## config.mk

```make
export PLATFORM = asap7
export DESIGN_NAME = control_sequencer
export DESIGN_NICKNAME = d
export VERILOG_FILES = /design/src/rtl/control_sequencer.sv
export SDC_FILE = /design/constraint.sdc
export NUM_CORES = 1
export LEC_CHECK = 0
export ABC_AREA = 1
export BUFFER_PORTS_ARGS = -buffer_cell BUFx3_ASAP7_75t_R
export CAP_MARGIN = 5
export CORE_MARGIN = 1
export CORE_UTILIZATION = 30
export CORNER = WC
export CTS_BUF_LIST = BUFx2_ASAP7_75t_R BUFx4_ASAP7_75t_R BUFx8_ASAP7_75t_R
export DETAILED_ROUTE_END_ITERATION = 10
export PLACE_DENSITY_LB_ADDON = 0.2
export SLEW_MARGIN = 20
export SYNTH_ARGS = -nofsm -noshare
export SYNTH_HDL_FRONTEND = slang
export SYNTH_SLANG_ARGS = --single-unit
```

## constraint.sdc

```tcl
# times in ps, capacitances in fF
create_clock -name clk -period 390 [get_ports clk]
set_input_delay 78 -clock clk [delete_from_list [all_inputs] [get_ports clk]]
set_output_delay 78 -clock clk [all_outputs]
set_load 1 [all_outputs]
```

## src/rtl/control_sequencer.sv

```systemverilog
// control_sequencer: T1..T6 one-hot ring controller for the 8-bit datapath.
// Optional macro CTRL_SINGLE_STEP_EN adds a step port gating advance/strobes.
module control_sequencer #(
  parameter int unsigned     OP_W   = 4,
  parameter logic [OP_W-1:0] OP_LDA = 4'h0,
  parameter logic [OP_W-1:0] OP_ADD = 4'h1,
  parameter logic [OP_W-1:0] OP_SUB = 4'h2,
  parameter logic [OP_W-1:0] OP_OUT = 4'hE,
  parameter logic [OP_W-1:0] OP_HLT = 4'hF
) (
  input  logic            clk,
  input  logic            clr,
  input  logic [OP_W-1:0] opcode,
`ifdef CTRL_SINGLE_STEP_EN
  input  logic            step,
`endif
  output logic [5:0]      tstate,
  output logic            cp,
  output logic            ep,
  output logic            lm,
  output logic            ce,
  output logic            li,
  output logic            ei,
  output logic            la,
  output logic            ea,
  output logic            su,
  output logic            eu,
  output logic            lb,
  output logic            lo,
  output logic            hlt
);

  logic       adv;
  logic [5:0] ring;
  logic [5:0] ring_nx;
  logic       halted;
  logic       halted_nx;

`ifdef CTRL_SINGLE_STEP_EN
  assign adv = step;
`else
  assign adv = 1'b1;
`endif

  always_ff @(posedge clk) begin
    if (clr) begin
      ring   <= 6'b000001;
      halted <= 1'b0;
    end else begin
      ring   <= ring_nx;
      halted <= halted_nx;
    end
  end

  // HLT parks the ring on T4 instead of rotating
  always_comb begin
    ring_nx   = ring;
    halted_nx = halted;
    if (!halted && adv) begin
      if (ring[3] && opcode == OP_HLT)
        halted_nx = 1'b1;
      else
        ring_nx = {ring[4:0], ring[5]};
    end
  end

  always_comb begin
    cp = 1'b0;
    ep = 1'b0;
    lm = 1'b0;
    ce = 1'b0;
    li = 1'b0;
    ei = 1'b0;
    la = 1'b0;
    ea = 1'b0;
    su = 1'b0;
    eu = 1'b0;
    lb = 1'b0;
    lo = 1'b0;
    if (!clr && !halted) begin
      unique case (1'b1)
        ring[0]: begin
          ep = 1'b1;
          lm = adv;
        end
        ring[1]: cp = adv;
        ring[2]: begin
          ce = 1'b1;
          li = adv;
        end
        ring[3]: begin
          unique case (opcode)
            OP_LDA, OP_ADD, OP_SUB: begin
              ei = 1'b1;
              lm = adv;
            end
            OP_OUT: begin
              ea = 1'b1;
              lo = adv;
            end
            default: ;
          endcase
        end
        ring[4]: begin
          unique case (opcode)
            OP_LDA: begin
              ce = 1'b1;
              la = adv;
            end
            OP_ADD, OP_SUB: begin
              ce = 1'b1;
              lb = adv;
            end
            default: ;
          endcase
        end
        ring[5]: begin
          unique case (opcode)
            OP_ADD: begin
              la = adv;
              eu = 1'b1;
            end
            OP_SUB: begin
              la = adv;
              eu = 1'b1;
              su = 1'b1;
            end
            default: ;
          endcase
        end
        default: ;
      endcase
    end
  end

  assign tstate = ring;
  assign hlt    = halted;

endmodule

```

Word level (Yosys, flattened, before mapping) --
Index checks and enable logic that the tools add are counted.
Cells by class: multiplexer cells 29, equality and inequality tests 4, reduce and logical (&&, ||, !) cells 8, bitwise operators 2
Operator list (number):
- 2-to-1 mux 1 bit | 26
- equality test 4 bit, second input constant | 2
- case mux 1 bit (2 select lines) | 3
- equality test 4 x 1 -> 1 bit, second input constant | 1
- equality test 4 x 2 -> 1 bit, second input constant | 1
- logical NOT 4 bit | 1
- OR reduction 3 bit | 1
- logical AND 1 bit | 2
- logical NOT 1 bit | 2
- inverter 1 bit | 2
- AND reduction 2 bit | 1
- OR reduction 2 bit | 1
Storage, ports and cells: bits in registers 7, output and inout bits 19

Logic depth before layout (Yosys ltp) --
Gate-level depths: netlist of the first run.
word-level depth 5, mapped depth 5, mapped depth without buffers 5

Worst setup path before layout of the first run --
No wires, ideal clock.
path kind reg2out, start register halted (netlist: hlt), end output lb, path buffers 0, data arrival time 265.6 ps, slack 46.4 ps, data required time 312.0 ps, cell stages (with the launch flop) 5, path through DFFHQNx1 -> INVx8 -> NOR2x2 -> AND3x2 -> AND3x4
On the way: cells in the longest elaborated chain, start to end 3
RTL lines:
- start: declaration | RTL line 36 | logic halted;
- start signal: assignment | RTL line 51 | halted <= halted_nx;
- logical NOT 1 bit | RTL line 80 | if (!clr && !halted) begin
- logical AND 1 bit | RTL line 80
- 2-to-1 mux 1 bit | RTL line 80
- end: declaration | RTL line 28 | output logic lb,
No other way between the ends.

Worst setup path in the final report of the first run --
start register halted (netlist: hlt), end output ce
On the way: cells in the longest elaborated chain, start to end 3
RTL lines:
- logical NOT 1 bit | RTL line 80
- logical AND 1 bit | RTL line 80
- 2-to-1 mux 1 bit | RTL line 80
- end: declaration | RTL line 21 | output logic ce,
No other way between the ends.

==> reports/results.tsv, run 1 <==
stage	metric	value	unit
run_status	status	complete, but fails checks	
run_status	failing checks	setup timing	
sta	Slew HR	69.3	%
cells_and_area	final non-filler cell total	128	
power_and_ir_drop	peak supply drop	1.29	mV
global_routing	Total GRT Usage	4.33	%
sta	final slew viol count	0	
routing	wire per inst	1.24	um
worst_setup_path	required time worst endpoint	312	ps
global_routing	largest net degree at the start of global routing	8	
synthesis	adder-cell share of the synthesized area	0	%
floorplanning	die width	7.08	um
cells_and_area	nets	99	
synthesis	Synthesized Nets	69	
clocking	clk sinks	7	
clocking	Clock Latency Late Sink	54	ps
clocking	cts hold-fix bufs	0	
synthesis	Seq/Total Area, Yosys	26.3	%
floorplanning	Core Footprint	24.4	sq um
synthesis	post-synthesis xor/xnor area fraction	0	%
placed_design	gpl congestion	0.471	
routing	DR vias/cell	5.02	
worst_setup_path	Startpoint Class	flop	
worst_setup_path	flop-to-flop setup slack	75	ps
clocking	Num CTS Buffers	3	
routing	drc violations	0	
floorplanning	Initial Util	31.8	%
cells_and_area	layout cell share with drive strength beyond 1	57.6	%
global_routing	vias in the first global route	624	
clocking	clk buf depth	2	
run	Max Cap Viol	0	
sta	fmax	2530	MHz
floorplanning	# rows	18	
synthesis	Simple-Gate Fraction of Synth Area	39.5	%
synthesis	count of different cell masters after synthesis	24	
clocking	H-tree Lvls	1	
floorplanning	total die area	50.2	sq um
synthesis	post-synthesis compound-gate area fraction	22.9	%
cells_and_area	diode count	0	
synthesis	Syn. warnings	1	
power_and_ir_drop	cell area power density	3610	nW/um^2
sta	count of final hold-check violations	0	
synthesis	largest family of logic cells by synthesized area	simple AND/OR/NAND/NOR gates	
power_and_ir_drop	Static Leak	172	nW
global_routing	first-pass GRT wire length	266	um
sta	clk_skew	2.83	ps
sta	RSZ-0062 raised after global routing	true	
worst_setup_path	worst path arrival time	318	ps
sta	Setup violations, final	4	
routing	routed vias	643	
synthesis	syn avg cell area	0.123	sq um
routing	drt first pass iters	2	
synthesis	synthesized area	7.76	sq um
cells_and_area	Area Growth Syn to Fin	46.8	%
routing	M3 wire length	64	um
global_routing	GRT overflow	0	
worst_setup_path	worst-path maximum fanout	5	
placed_design	dpl ws	39.9	ps
routing	M2 wire length	62	um
synthesis	Synth Instances	63	
placed_design	# placed instances	122	
routing	length of routed M4 wiring	18	um
routing	1st-iter DRT viols	1	
sta	final worst slack	-5.91	ps
worst_hold_path	Hold WC Path Type	primary input to flop	
sta	Final period util	102	%
sta	Hold WS	52.0	ps
sta	Final Critical Period	396	ps
floorplanning	io pins	25	
placed_design	Detailed Place HPWL	133	um
routing	remaining antenna violation count	0	
clocking	CTS tree	built	
sta	Worst-Margin Slew	98.2	ps
worst_setup_path	Setup CP Type	flop to output port	
clocking	clock-pin transition on the worst setup and hold timing paths	23	ps
worst_setup_path	crit end category	output port	
clocking	CTS root buffer	BUFx2	
floorplanning	Chip Height	7.08	um
placed_design	Port Buffers	24	
synthesis	#FFs+latches synth	7	
routing	final wirelength	159	um
==> state kept, by name, summed over array words and instances, names as in the netlist <==
name    cells
hlt         1
tstate      6
==> where the power goes <==
group	switching (mW)	internal, mW
clock	0.00595	0.00801
combinational	0.00505	0.00435
sequential	0.000326	0.0173
==> cells in the mapped netlist <==
| cell type | n | area (sq um) |
|---|---|---|
| NOR2x1 | 3 | 0.262 |
| AO21x2 | 2 | 0.204 |
| BUFx2 | 1 | 0.0729 |
| OAI21x1 | 5 | 0.583 |
| AND4x2 | 1 | 0.117 |
| AND3x1 | 4 | 0.350 |
| NAND3x1 | 2 | 0.321 |
| INVx8 | 1 | 0.146 |
| AND3x2 | 1 | 0.102 |
| OR3x1 | 1 | 0.0875 |
| NOR2x2 | 2 | 0.292 |
| AND2x2 | 1 | 0.0875 |
| NOR3x1 | 1 | 0.160 |
| BUFx6f | 1 | 0.146 |
| OR2x2 | 1 | 0.0875 |
| AND3x4 | 1 | 0.204 |
| NAND2x1 | 5 | 0.437 |
| AOI21x1 | 5 | 0.583 |
| OA21x2 | 4 | 0.408 |
| INVx2 | 5 | 0.292 |
| DFFHQNx1 | 7 | 2.04 |
| NAND2x2 | 3 | 0.437 |
| INVx1 | 5 | 0.219 |
| AND5x1 | 1 | 0.117 |
==> final timing paths <==
kind,startpoint,end,depth (start not counted)
min reg2reg,tstate[2]$_SDFFE_PP0P_,tstate[2]$_SDFFE_PP0P_,3
min,clr,tstate[2]$_SDFFE_PP0P_,2
max reg2reg,hlt$_SDFF_PP0_,tstate[0]$_SDFFE_PP1P_,5
max,hlt$_SDFF_PP0_,ce,5
==> worst max-delay path: stages, from the launching register on <==
cell and delay [ps]:
DFFHQNx1 110, INVx8 20, NOR2x2 23, AND3x4 45, AO21x2 37, BUFx3 27
==> cell type report <==
class	count	area (sq um)
inverter	11	0.656
sequential	7	2.04
fill	143	13.0
clock buffer	4	0.292
tap	36	1.05
multi-input combinational	43	4.94
timing repair buffer	27	2.41
==> what timing repair did <==
action	in CTS	in global routing
setup endpoints to repair	4	6
hold endpoints to repair	0	0
resized for setup	3	1
setup buffers	2	0
pin swaps	1	0
==> layer usage <==
| metal | vias to the layer above | part of all wire, % | track usage, % |
|---|---|---|---|
| M7 | - | 0 | 0 |
| M6 | 0 | 0 | 0 |
| M5 | 0 | 7.5 | 3.16 |
| M4 | 19 | 11 | 2.67 |
| M3 | 41 | 40 | 6.78 |
| M2 | 319 | 39 | 9.14 |
| M1 | 264 | - | - |
==> placed cells by master, fill, tap and decap left out <==
cell	synthesis	layout
AND3x1	4	4
OR3x1	1	1
INVx2	5	5
AND3x4	1	2
NOR3x1	1	1
DFFHQNx1	7	7
NAND2x1	5	5
AO21x2	2	2
AND4x2	1	1
AND5x1	1	1
AOI21x1	5	5
NOR2x1	3	3
OR2x2	1	1
BUFx3	0	25
NOR2x2	2	2
OA21x2	4	4
OAI21x1	5	5
INVx8	1	1
BUFx6f	1	1
INVx1	5	5
NAND2x2	3	3
NAND3x1	2	2
BUFx2	1	5
AND2x2	1	1
==> through the flow <==
step                total power, mW  util [%]  TNS, ps  cell area (sq um)
floorplan                    0.0240         -        0               7.76
global placement             0.0274      44.1        0               10.8
detailed placement           0.0274      44.1        0               10.8
CTS                          0.0415      46.6    -21.1               11.4
global route                 0.0432      46.7    -67.5               11.4
finish                       0.0412      46.7    -16.7               11.4
==> logic make-up after synthesis <==
kind of cell	after synthesis
DFF	7
buffers and inverters	13
and+or+nand+nor	27
AOI/OAI and AO/OA	16
Note: power is estimated with default switching activity, not from simulation.
==> run 2: changes to the inputs <==
Settings changed: ABC_AREA 1 to unset.
==> reports/results.tsv, run 2 <==
stage	metric	value	unit	change
routing	final wirelength	155	um	-2.5%
cells_and_area	layout cell share with drive strength beyond 1	57.8	%	+0.17 points
worst_setup_path	worst path arrival time	311	ps	-7 ps
worst_hold_path	hold_sp	clr		
clocking	clk buf depth	2		unchanged
floorplanning	Chip Height	7.12	um	+0.48%
cells_and_area	post-route cell area	10.8	sq um	-5.2%
synthesis	#FFs+latches synth	7		unchanged
synthesis	synthesized area	7.86	sq um	+1.3%
sta	count of final hold-check violations	0		unchanged
synthesis	Synth Instances	63		unchanged
cells_and_area	most frequent cells in the layout	BUFx3 (24), BUFx2 (10), INVx1 (7), DFFHQNx1 (7), NAND2x1 (5)		
worst_setup_path	Setup CP Type	flop to output port		
placed_design	gpl congestion	0.465		-1.3%
clocking	Clock Latency Late Sink	54	ps	about the same
worst_setup_path	Top delay family on crit path	simple AND/OR/NAND/NOR gates		
clocking	CTS tree	built		
sta	Worst-Margin Slew	72.8	ps	-25.4 ps
placed_design	# placed instances	121		-0.82%
routing	drc violations	0		unchanged
synthesis	Synthesized Nets	69		unchanged
cells_and_area	final non-filler cell total	126		-1.6%
sta	clk_skew	3.18	ps	+0.350 ps
floorplanning	Initial Util	31.9	%	+0.076 points
cells_and_area	most common cell after layout, fill and taps aside	BUFx3		
routing	wire per inst	1.23	um	-0.97%
worst_setup_path	crit path launch	hlt$_SDFF_PP0_		
synthesis	area leader, netlist	DFFHQNx1		
sta	Sum Neg Setup Slack	0	ps	+16.7 ps
synthesis	Most used DFF post-synth	DFFHQNx1		
run_status	status	finished, final reports clean		
synthesis	Synth top cells by count	DFFHQNx1 (7), INVx1 (7), BUFx6f (6)		
run	Max Cap Viol	0		unchanged
worst_setup_path	critical path cell sequence	NAND2x2 -> OR4x1 -> OAI22x1 -> BUFx3		
synthesis	count of different cell masters after synthesis	22		-8.3%
synthesis	Seq/Total Area, Yosys	26.0	%	-0.34 points
synthesis	largest family of logic cells by synthesized area	simple AND/OR/NAND/NOR gates		
worst_hold_path	Hold WC Path Type	primary input to flop		
power_and_ir_drop	peak supply drop	2.34	mV	+82%
synthesis	syn avg cell area	0.125	sq um	+1.3%
global_routing	GRT overflow	0		unchanged
global_routing	vias in the first global route	617		-1.1%
placed_design	Detailed Place HPWL	132	um	-0.38%
floorplanning	# rows	18		unchanged
sta	Slew HR	77.2	%	+7.9 points
synthesis	Synth async-reset ratio	0	%	unchanged
global_routing	first-pass GRT wire length	267	um	+0.38%
floorplanning	total die area	50.7	sq um	+0.96%
clocking	CTS root buffer	BUFx2		
synthesis	Syn. warnings	1		unchanged
clocking	Num CTS Buffers	3		unchanged
power_and_ir_drop	cell area power density	3850	nW/um^2	+6.6%
global_routing	Total GRT Usage	4.18	%	-0.16 points
worst_setup_path	Startpoint Class	flop		
worst_setup_path	crit end category	output port		
sta	final slew viol count	0		unchanged
routing	DR vias/cell	4.89		-2.7%
worst_setup_path	RR Startpoint	hlt$_SDFF_PP0_		
clocking	clk sinks	7		unchanged
floorplanning	Core Footprint	24.7	sq um	+1.1%
sta	RSZ-0062 raised after global routing	true		
sta	Final period util	99.7	%	-1.8 points
synthesis	Simple-Gate Fraction of Synth Area	31.0	%	-8.5 points
clocking	clock-pin transition on the worst setup and hold timing paths	24	ps	about the same
routing	1st-iter DRT viols	6		+5
worst_setup_path	required time worst endpoint	312	ps	about the same
cells_and_area	diode count	0		unchanged
worst_setup_path	crit path max-delay cell type	DFFHQNx1		
worst_setup_path	worst-path maximum fanout	6		+1
worst_setup_path	CP peak stage delay	92	ps	-18 ps
clocking	post-cts sizing count	0		-3
cells_and_area	max FFs per register	6		unchanged
synthesis	adder-cell share of the synthesized area	0	%	unchanged
clocking	H-tree Lvls	1		unchanged
power_and_ir_drop	Static Leak	154	nW	-10%
worst_setup_path	crit path buf inv count	1		-1
sta	fmax	2570	MHz	+1.8%
sta	Setup violations, final	0		-4
floorplanning	die width	7.12	um	+0.48%
floorplanning	io pins	25		unchanged
routing	routed vias	616		-4.2%
cells_and_area	Area Growth Syn to Fin	37.3	%	
synthesis	post-synthesis compound-gate area fraction	21.5	%	-1.4 points
synthesis	post-synth top area share	26.0	%	-0.34 points
global_routing	largest net degree at the start of global routing	9		+1
placed_design	Port Buffers	24		unchanged
sta	Final Critical Period	389	ps	-6.89 ps
synthesis	post-synthesis xor/xnor area fraction	2.23	%	+2.2 points
routing	remaining antenna violation count	0		unchanged
placed_design	placed cell area	10.4	sq um	-3.1%
synthesis	Area contributors post-synth	DFFHQNx1 (26%), BUFx6f (11%), NAND2x1 (5.6%), NAND2x2 (5.6%), NOR2x1 (4.5%)		
routing	drt first pass iters	2		unchanged
cells_and_area	nets	97		-2.0%
==> run 2: changes by cell type in the layout (fill, tap and decap cells not counted), moves of 3 or more <==
cell / before / now
AOI21x1: 5 / 0
BUFx2: 5 / 10
OR4x1: 0 / 3
OA211x2: 0 / 3
OAI21x1: 5 / 0
==> run 2: metal layers <==
metal  vias to the layer above  GRT usage, %  wire length [um]
M1                         258             -                 -
M2                         308          8.94                61
M3                          32          7.61                73
M4                          18          2.42                10
M5                           0          1.54                10
M6                           0             0                 0
M7                           -             0                 0
==> run 2: final cells by class <==
type / count / area, sq um
flip-flops and latches: 7 / 2.04
fillers: 155 / 13.9
inverters: 11 / 0.569
multi-input cells: 38 / 4.30
well taps: 36 / 1.05
clock buffers: 4 / 0.292
repair buffers: 30 / 2.54
==> run 2: metrics by stage <==
step	setup WS [ps]	power [mW]	hold slack [ps]	utilization, %
floorplan	57.4	0.0245	74.5	-
CTS	-5.68	0.0419	47.8	43.7
global route	-11.1	0.0433	47.6	43.7
finish	0.980	0.0416	47.6	43.7
detailed placement	25.8	0.0280	108	42.3
global placement	27.0	0.0280	109	42.3
==> run 2: logic make-up (layout without fill, tap and decap cells) <==
logic type | after synthesis | in the layout
buffers and inverters | 18 | 45
XOR/XNOR | 1 | 1
AO/OA/AOI/OAI | 12 | 12
flip-flops | 7 | 7
AND/OR/NAND/NOR | 25 | 25
==> run 2: what timing repair did <==
item / in CTS / in global routing
pin swaps: 2 / 4
hold buffers: 0 / 0
hold endpoints to repair: 0 / 0
setup endpoints to repair: 2 / 6
setup buffers: 1 / 0
==> run 2: path summary, 6_finish.rpt <==
kind / end / slack, ps / depth (start not counted)
worst min register to register: tstate[2]$_SDFFE_PP0P_ / 121 / 2
worst max register to register: tstate[1]$_SDFFE_PP0P_ / 90 / 4
worst min-delay path: tstate[4]$_SDFFE_PP0P_ / 48 / 2
worst max-delay path: lm / 1 / 4
==> run 2: power breakdown <==
group	switching (mW)	total (mW)	internal, mW
Combinational	0.00459	0.00955	0.00483
Sequential	0.000526	0.0179	0.0174
Clock	0.00606	0.0141	0.00802
==> run 3: changes to the inputs <==
Settings changed: CORE_ASPECT_RATIO set to 0.9.
==> reports/results.tsv, run 3 (synthesis results as in run 2) <==
stage	metric	value	unit	change
run_status	status	finished, final reports clean		
floorplanning	die width	7.39	um	+3.9%
sta	Final Critical Period	388	ps	-0.899 ps
worst_setup_path	required time worst endpoint	312	ps	about the same
cells_and_area	nets	97		unchanged
clocking	cts hold-fix bufs	0		unchanged
worst_setup_path	Startpoint Class	flop		
worst_setup_path	crit end category	output port		
global_routing	GRT overflow	0		unchanged
sta	Final period util	99.5	%	-0.23 points
cells_and_area	diode count	0		unchanged
clocking	CTS root buffer	BUFx2		
power_and_ir_drop	Sw Ratio	27.0	%	+0.050 points
worst_setup_path	Setup CP Type	flop to output port		
routing	routed vias	642		+4.2%
power_and_ir_drop	peak supply drop	1.62	mV	-31%
worst_setup_path	crit path launch	hlt$_SDFF_PP0_		
sta	RSZ-0062 raised after global routing	true		
global_routing	Total GRT Usage	4.33	%	+0.15 points
routing	final wirelength	165	um	+6.5%
clocking	clk buf depth	2		unchanged
power_and_ir_drop	Static Leak	154	nW	about the same
floorplanning	Core Footprint	24.5	sq um	-0.53%
cells_and_area	Final Util	43.7	%	about the same
sta	Setup violations, final	0		unchanged
run	Max Cap Viol	0		unchanged
cells_and_area	Storage cell area	2.04	sq um	unchanged
sta	Worst-Margin Slew	78.1	ps	+5.30 ps
placed_design	Port Buffers	24		unchanged
cells_and_area	Area Growth Syn to Fin	36.5	%	
routing	wire per inst	1.33	um	+8.2%
clocking	post-cts sizing count	0		unchanged
cells_and_area	number of fill cells	140		-9.7%
placed_design	# placed instances	119		-1.7%
sta	fmax	2580	MHz	+0.23%
cells_and_area	most common cell after layout, fill and taps aside	BUFx3		
floorplanning	Chip Height	6.86	um	-3.7%
sta	count of final hold-check violations	0		unchanged
sta	final slew viol count	0		unchanged
worst_setup_path	RR Startpoint	hlt$_SDFF_PP0_		
worst_setup_path	Top delay family on crit path	simple AND/OR/NAND/NOR gates		
power_and_ir_drop	sequential group share of total power	43.2	%	about the same
power_and_ir_drop	sw power	0.0112	mW	+0.26%
power_and_ir_drop	Clock Power Share	33.7	%	-0.2 points
routing	drt first pass iters	2		unchanged
sta	Slew HR	75.6	%	-1.7 points
cells_and_area	final non-filler cell total	124		-1.6%
clocking	clk sinks	7		unchanged
routing	1st-iter DRT viols	19		+13
global_routing	largest net degree at the start of global routing	9		unchanged
worst_setup_path	worst path arrival time	310	ps	about the same
cells_and_area	most frequent cells in the layout	BUFx3 (24), BUFx2 (10), INVx1 (7), DFFHQNx1 (7), NAND2x1 (5)		
clocking	Clock Latency Late Sink	55	ps	about the same
clocking	CTS tree	built		
power_and_ir_drop	cell area power density	3880	nW/um^2	+0.62%
power_and_ir_drop	Int Power	0.0302	mW	about the same
cells_and_area	layout cell share with drive strength beyond 1	57.8	%	unchanged
placed_design	dpl ws	27.6	ps	+1.82 ps
placed_design	gpl congestion	0.465		about the same
floorplanning	io pins	25		unchanged
routing	drc violations	0		unchanged
placed_design	Detailed Place HPWL	135	um	+2.1%
power_and_ir_drop	Combinational Power Share	23.1	%	about the same
clocking	clock-pin transition on the worst setup and hold timing paths	23	ps	about the same
sta	clk_skew	3.27	ps	+0.0918 ps
worst_setup_path	crit path max-delay cell type	DFFHQNx1		
cells_and_area	multi-input combinational cell area	4.30	sq um	unchanged
routing	DR vias/cell	5.18		+5.9%
worst_hold_path	Hold WC Path Type	primary input to flop		
sta	final worst slack	1.88	ps	+0.899 ps
clocking	H-tree Lvls	1		unchanged
clocking	Num CTS Buffers	3		unchanged
global_routing	first-pass GRT wire length	269	um	+0.75%
worst_setup_path	crit path buf inv count	1		unchanged
routing	remaining antenna violation count	0		unchanged
worst_setup_path	CP peak stage delay	91	ps	about the same
sta	Hold WS	50.5	ps	+2.93 ps
worst_setup_path	critical path cell sequence	NAND2x2 -> OR4x1 -> OAI22x1 -> BUFx3		
floorplanning	# rows	17		-1
floorplanning	Initial Util	32.0	%	+0.17 points
worst_hold_path	hold_sp	clr		
global_routing	vias in the first global route	637		+3.2%
floorplanning	total die area	50.7	sq um	about the same
worst_setup_path	worst-path maximum fanout	6		unchanged
cells_and_area	max FFs per register	6		unchanged
==> run 3: cell counts in the layout (fill, tap and decap cells not counted) <==
No cell type changed its count.
==> run 3: area by class of cell <==
type,count,area share (%)
sequential,7,19.0
timing repair buffer,30,23.6
inverter,11,5.30
tap,34,9.24
multi-input combinational,38,40.1
clock buffer,4,2.72
==> run 3: final timing paths <==
check                                               to  slack, ps  cells after the start
worst min register to register  tstate[2]$_SDFFE_PP0P_        122                      2
worst min-delay path            tstate[4]$_SDFFE_PP0P_         51                      2
worst max register to register  tstate[1]$_SDFFE_PP0P_         91                      4
worst max-delay path                                ce          2                      4
==> run 3: stage by stage <==
step                      cell area [sq um]  TNS [ps]  power (mW)
after CTS                              10.7         0      0.0419
final                                  10.7         0      0.0416
after global routing                   10.7     -18.5      0.0430
after global placement                 10.4         0      0.0280
after detailed placement               10.4         0      0.0280
after floorplan                        7.86         0      0.0245
==> run 3: power by group through the flow <==
stage                     logic (mW)  clock network, mW  registers, mW
after detailed placement     0.00951                  0         0.0185
final                        0.00960             0.0140         0.0180
after CTS                    0.00967             0.0143         0.0180
after global routing          0.0101             0.0149         0.0180
after global placement       0.00948                  0         0.0185
after floorplan              0.00607                  0         0.0184
==> run 3: repair_timing <==
action,CTS,global route
setup buffers,1,0
pin swaps,2,1
setup endpoints to repair,3,3
==> run 3: metal layers <==
metal  GRT usage, %  vias to the layer above  wire length [um]
M1                -                      258                 -
M2             9.91                      322                62
M3             6.86                       43                72
M4             2.92                       19                18
M5             2.03                        0                11
M6                0                        0                 0
M7                0                        -                 0
==> run 3: worst reg2reg max path, delay by kind of cell, from the launching register on <==
kind                   cells  stage delay [ps]
buffers and inverters      1               55
AO/OA/AOI/OAI              2              111
AND/OR/NAND/NOR            1               22
flip-flops                 1               91
